--- src/rtl/fetch_pkg.sv ---
// Shared types and constants for the instruction fetch stage.
package fetch_pkg;

  typedef enum logic [2:0] {
    ST_IDLE,
    ST_REQ,
    ST_WAIT,
    ST_HOLD,
    ST_FLUSH,
    ST_HALT
  } fetch_state_e;

  typedef enum logic [1:0] {
    PC_KEEP,
    PC_INC,
    PC_REDIR,
    PC_PEND
  } pc_op_e;

  localparam logic [31:0] NOP_INST = 32'h0000_000F;
  localparam logic [6:0]  OPC_HALT = 7'b1111111;
  localparam logic [31:0] PC_STEP  = 32'd4;

  function automatic logic [31:0] align_pc(input logic [31:0] pc);
    return {pc[31:2], 2'b00};
  endfunction

endpackage

--- src/rtl/fetch_pc_gen.sv ---
// Fetch PC register, pending-redirect register and next-PC selection.
module fetch_pc_gen
  import fetch_pkg::*;
#(
  parameter logic [31:0] RESET_PC = 32'h0000_0000
) (
  input  logic        clk,
  input  logic        rst_n,
  input  pc_op_e      pc_op,
  input  logic        pend_load,
  input  logic [31:0] redirect_pc,
  output logic [31:0] pc
);

  logic [31:0] pc_q;
  logic [31:0] pend_q;
  logic [31:0] pc_d;
  logic [31:0] target;

  assign target = align_pc(redirect_pc);

  always_comb begin
    pc_d = pc_q;
    case (pc_op)
      PC_INC:   pc_d = pc_q + PC_STEP;   // wraps naturally at 2^32
      PC_REDIR: pc_d = target;
      PC_PEND:  pc_d = pend_q;
      default:  pc_d = pc_q;
    endcase
  end

  always_ff @(posedge clk or negedge rst_n) begin
    if (!rst_n) begin
      pc_q   <= align_pc(RESET_PC);
      pend_q <= align_pc(RESET_PC);
    end else begin
      pc_q <= pc_d;
      if (pend_load) pend_q <= target;
    end
  end

  assign pc = pc_q;

endmodule

--- src/rtl/fetch_unit.sv ---
// Instruction fetch stage: single-outstanding imem requests, valid/ready to decode.
// Optional halt detection on opcode 1111111 is enabled by FETCH_HALT_DETECT_EN.
//
// state | meaning
// IDLE  | reset state, next cycle issues a request
// REQ   | imem_req asserted for one cycle
// WAIT  | awaiting imem_rvalid
// HOLD  | inst_valid asserted, waiting for inst_ready
// FLUSH | discarding the response of a redirected request
// HALT  | halt opcode delivered, fetch stopped until reset
module fetch_unit
  import fetch_pkg::*;
#(
  parameter logic [31:0] RESET_PC = 32'h0000_0000
) (
  input  logic        clk,
  input  logic        rst_n,
  output logic        imem_req,
  output logic [31:0] imem_addr,
  input  logic        imem_rvalid,
  input  logic [31:0] imem_rdata,
  input  logic        redirect_valid,
  input  logic [31:0] redirect_pc,
  output logic [31:0] inst,
  output logic [31:0] inst_pc,
  output logic        inst_valid,
  input  logic        inst_ready,
  output logic        halted
);

  fetch_state_e state_q, state_d;
  pc_op_e       pc_op;
  logic         pend_load;
  logic         capture;
  logic [31:0]  pc;
  logic [31:0]  inst_q;
  logic [31:0]  inst_pc_q;

  fetch_pc_gen #(.RESET_PC(RESET_PC)) u_pc_gen (
    .clk         (clk),
    .rst_n       (rst_n),
    .pc_op       (pc_op),
    .pend_load   (pend_load),
    .redirect_pc (redirect_pc),
    .pc          (pc)
  );

  always_comb begin
    state_d   = state_q;
    pc_op     = PC_KEEP;
    pend_load = 1'b0;
    capture   = 1'b0;
    case (state_q)
      ST_IDLE: begin
        state_d = ST_REQ;
        if (redirect_valid) pc_op = PC_REDIR;
      end
      ST_REQ: begin
        if (redirect_valid) begin
          pend_load = 1'b1;
          state_d   = ST_FLUSH;
        end else begin
          state_d = ST_WAIT;
        end
      end
      ST_WAIT: begin
        if (redirect_valid && imem_rvalid) begin
          pc_op   = PC_REDIR;
          state_d = ST_REQ;
        end else if (redirect_valid) begin
          pend_load = 1'b1;
          state_d   = ST_FLUSH;
        end else if (imem_rvalid) begin
          capture = 1'b1;
          state_d = ST_HOLD;
        end
      end
      ST_HOLD: begin
        if (redirect_valid) begin
          pc_op   = PC_REDIR;
          state_d = ST_REQ;
        end else if (inst_ready) begin
`ifdef FETCH_HALT_DETECT_EN
          if (inst_q[6:0] == OPC_HALT) begin
            state_d = ST_HALT;
          end else begin
            pc_op   = PC_INC;
            state_d = ST_REQ;
          end
`else
          pc_op   = PC_INC;
          state_d = ST_REQ;
`endif
        end
      end
      ST_FLUSH: begin
        // a newer redirect keeps us waiting for the same stale response
        if (redirect_valid) begin
          pend_load = 1'b1;
        end else if (imem_rvalid) begin
          pc_op   = PC_PEND;
          state_d = ST_REQ;
        end
      end
      ST_HALT: state_d = ST_HALT;
      default: state_d = ST_IDLE;
    endcase
  end

  always_ff @(posedge clk or negedge rst_n) begin
    if (!rst_n) begin
      state_q   <= ST_IDLE;
      inst_q    <= NOP_INST;
      inst_pc_q <= align_pc(RESET_PC);
    end else begin
      state_q <= state_d;
      if (capture) begin
        inst_q    <= imem_rdata;
        inst_pc_q <= pc;
      end
    end
  end

  assign imem_req   = (state_q == ST_REQ);
  assign imem_addr  = pc;
  assign inst_valid = (state_q == ST_HOLD);
  assign inst       = inst_valid ? inst_q : NOP_INST;
  assign inst_pc    = inst_pc_q;
`ifdef FETCH_HALT_DETECT_EN
  assign halted     = (state_q == ST_HALT);
`else
  assign halted     = 1'b0;
`endif

endmodule
--- config.mk ---
export PLATFORM = asap7
export DESIGN_NAME = fetch_unit
export DESIGN_NICKNAME = d
export VERILOG_FILES = /design/src/rtl/fetch_pkg.sv /design/src/rtl/fetch_pc_gen.sv /design/src/rtl/fetch_unit.sv
export SDC_FILE = /design/constraint.sdc
export NUM_CORES = 1
export LEC_CHECK = 0
export ABC_CLOCK_PERIOD_IN_PS = 596
export BUFFER_PORTS_ARGS = -buffer_cell BUFx2_ASAP7_75t_R
export CAP_MARGIN = 20
export CORE_ASPECT_RATIO = 1.4
export CORE_MARGIN = 0.75
export CORE_UTILIZATION = 45
export CORNER = WC
export DETAILED_ROUTE_END_ITERATION = 10
export GPL_TIMING_DRIVEN = 0
export HOLD_SLACK_MARGIN = 5.0
export PLACE_DENSITY = 0.69
export REMOVE_ABC_BUFFERS = 1
export SETUP_SLACK_MARGIN = 20.0
export SLEW_MARGIN = 15
export SYNTH_ARGS = -nofsm -noshare
export SYNTH_HDL_FRONTEND = slang
export SYNTH_SLANG_ARGS = --single-unit
--- constraint.sdc ---
# times in ps, capacitances in fF
create_clock -name clk -period 596 [get_ports clk]
set_input_delay 119.2 -clock clk [delete_from_list [all_inputs] [get_ports clk]]
set_output_delay 119.2 -clock clk [all_outputs]
set_load 1 [all_outputs]
==> flow_summary.ini <==
[drt]
post-route-drc-count = 0
dr.pass1.iters = 4
m2_length_um = 787
vias = 7591
vias_per_cell = 6.71
wire_per_inst_um = 1.97
wirelength_um = 2220
ant_nets = 0
first_iter_violations = 206
routed-wl-m4_um = 209
route.m3.wl_um = 1120

[clocking]
clock_sinks = 125
cts-buffers-inserted = 17
cts_root_buffer = BUFx4
h-tree-depth = 4
path_clk_slew_ps = 22
cts_tree = built
clock_latency_ps = 123
clockBufferDepth = 2

[global_route]
grt_pass1_wl_um = 3440
overflow = 0
grt_max_degree = 53
track_usage = 0.102
grt_pass1_vias = 6808

[die]
die_area_um2 = 265
die_x_um = 14.0
row_count = 64
start_util = 0.456
die_h_um = 19.0
pin_count = 168
core-area_um2 = 215

[place]
port_buffers = 160
finalWeightedCongestion = 0.560
dp.cells = 1088
detailed_place_hpwl_um = 1580

[final_layout]
nets = 1061
multi_input_area_um2 = 42.5
final_cell_count_no_fill = 1131
diodes = 0
nFillCells = 1203
register_area_um2 = 47.4
drive_gt1_frac = 0.376
area_growth_pct = 29.0

[pwr]
vdd_drop_max_mv = 2.22
p_leak_nw = 1370
powerDensity_mw_per_mm2 = 7870

[setup_path]
path_class = register to output pin
path_max_fanout = 6
rr_endpoint = u_pc_gen.pc[7]
arrival_ps = 453
crit_required_ps = 477
worstRegToRegCells = 6
end_kind = output pin
start_kind = register
worstReg2RegStart = state_q[1]
r2r_slack_ps = 37

[sta]
worst_slew_pin_slew_ps = 179
setup_viol = 0
rsz0062_at_grt = true
hold_viol = 0
slew_viol_final = 0
finalSetupTns_ps = 0
fmax_ghz = 1.75
fin_crit_ps = 572
max-slew-margin-rel = 0.440
fin_crit_sh = 0.960
finalClockSkew_ps = 7.35
whs_ps = 21.8

[synth]
synth-seq-cells = 125
yosysSeqAreaShare = 0.484
yosysUniqueCellTypes = 35
synth_area_um2 = 98.0
syn_avg_cell_area_um2 = 0.141
synth_warnings = 1
syn-instance-count = 697

[hold_path]
hold_class = input pin to asynchronous set/reset pin

[job]
cap_violations = 0

[run_status]
outcome = finished, final reports clean
## synth_stat cells, drive strengths merged
library cell / count / area (µm²)
XOR2: 1 / 0.160
BUF: 52 / 3.94
TIELO: 1 / 0.0437
NOR3: 2 / 0.321
OR2: 35 / 3.06
AO211: 2 / 0.467
OA31: 1 / 0.219
OR4: 23 / 2.35
AOI21: 5 / 0.583
AOI22: 4 / 0.583
OAI21: 5 / 0.583
AND3: 6 / 0.525
AOI211: 2 / 0.350
AO32: 21 / 2.45
AOI221: 1 / 0.204
OA33: 5 / 0.729
OR3: 17 / 1.49
AO222: 2 / 0.350
AND2: 6 / 0.525
AO21: 59 / 5.16
XNOR2: 2 / 0.321
INV: 100 / 4.37
AND4: 1 / 0.102
NAND2: 41 / 3.59
TIEHI: 1 / 0.0437
AO221: 9 / 1.31
NOR2: 71 / 6.21
AND5: 2 / 0.233
AO22: 3 / 0.394
DFFASRHQN: 125 / 47.4
OR5: 3 / 0.350
OA22: 8 / 1.17
OA211: 9 / 1.05
OA21: 72 / 7.35
## through the flow
step	power (W)	worst slack [ps]	instance area (µm²)	util
floorplan	0.000664	-231	99.6	-
global placement	0.000764	-425	115	0.536
detailed placement	0.000769	-25.3	119	0.556
CTS	0.000994	19.1	126	0.587
global route	0.00103	11.7	126	0.589
finish	0.000994	23.9	126	0.589
## sequential cells by signal (all words and copies together), names as in the netlist
name             cells
u_pc_gen.pend_q     30
inst_q              32
inst_pc             30
state_q              3
u_pc_gen.pc         30
## worst max-delay path, stage by stage (launching register included)
cell         delay [ps]
DFFASRHQNx1          98
INVx2                18
OR3x2                70
BUFx6f               38
BUFx12f              28
BUFx12f              28
NOR2x1               16
BUFx3                28
## report_power, final
part	total [W]	internal, W	switching, W	leakage (nW)
clock network	0.000216	0.000141	0.0000751	109
registers	0.000384	0.000317	0.0000659	317
logic	0.000394	0.000208	0.000185	940
## placed cells by master, fill, tap and decap left out, drive strengths merged, types with 3 or more instances in the layout
cell type / Yosys / final
AND2: 6 / 6
AND3: 6 / 6
AO21: 59 / 59
AO22: 3 / 3
AO221: 9 / 9
AO32: 21 / 21
AOI21: 5 / 6
AOI22: 4 / 4
BUF: 52 / 225
DFFASRHQN: 125 / 125
INV: 100 / 103
NAND2: 41 / 41
NOR2: 71 / 71
OA21: 72 / 72
OA211: 9 / 10
OA22: 8 / 8
OA33: 5 / 5
OAI21: 5 / 5
OR2: 35 / 35
OR3: 17 / 17
OR4: 23 / 23
OR5: 3 / 3
TIEHI: 1 / 125
TIELO: 1 / 5
## cells by family after synthesis
| group | after synthesis | share of synthesized area |
|---|---|---|
| simple gates | 207 | 0.191 |
| compound gates | 208 | 0.234 |
| buf+inv | 152 | 0.0848 |
| flops | 125 | 0.484 |
| other cells | 2 | 0.000893 |
| xor+xnor | 3 | 0.00491 |
## how the worst max path moves through the flow
| stage | cells past startpoint | end | start | slack (ps) |
|---|---|---|---|---|
| floorplan | 3 | inst_pc[10] | state_q[1] | -231 |
| global placement | 5 | inst_pc[26] | redirect_valid | -425 |
| detailed placement | 6 | u_pc_gen.pend_q[30] | state_q[0] | -25 |
| CTS | 7 | inst[16] | state_q[2] | 19 |
| global route | 7 | inst[16] | state_q[2] | 12 |
| finish | 7 | inst[16] | state_q[2] | 24 |
## area by class of cell
| type | instances | share of cell area |
|---|---|---|
| flip-flops and latches | 125 | 0.375 |
| multi-input cells | 420 | 0.336 |
| repair buffers | 198 | 0.137 |
| tie cells | 130 | 0.0450 |
| clock buffers | 27 | 0.0412 |
| inverters | 100 | 0.0348 |
| well taps | 128 | 0.0295 |
| clock inverters | 3 | 0.00173 |
## metal layers
layer | global-route usage | part of all wire | vias to the layer above
M1 | - | - | 2819
M2 | 0.224 | 0.35 | 4182
M3 | 0.210 | 0.50 | 474
M4 | 0.0261 | 0.094 | 116
M5 | 0.0392 | 0.047 | 0
M6 | 0 | 0 | 0
M7 | 0 | 0 | -
## what timing repair did
| action | CTS | global route |
|---|---|---|
| pin swaps | 2 | 1 |
| cloned | 1 | 1 |
| endpoints found under the setup margin | 78 | 19 |
| setup buffers | 8 | 2 |
| hold buffers | 1 | 0 |
| gates resized for setup | 8 | 6 |
| hold endpoints to repair | 30 | 0 |
(Power assumes the default switching activity.)
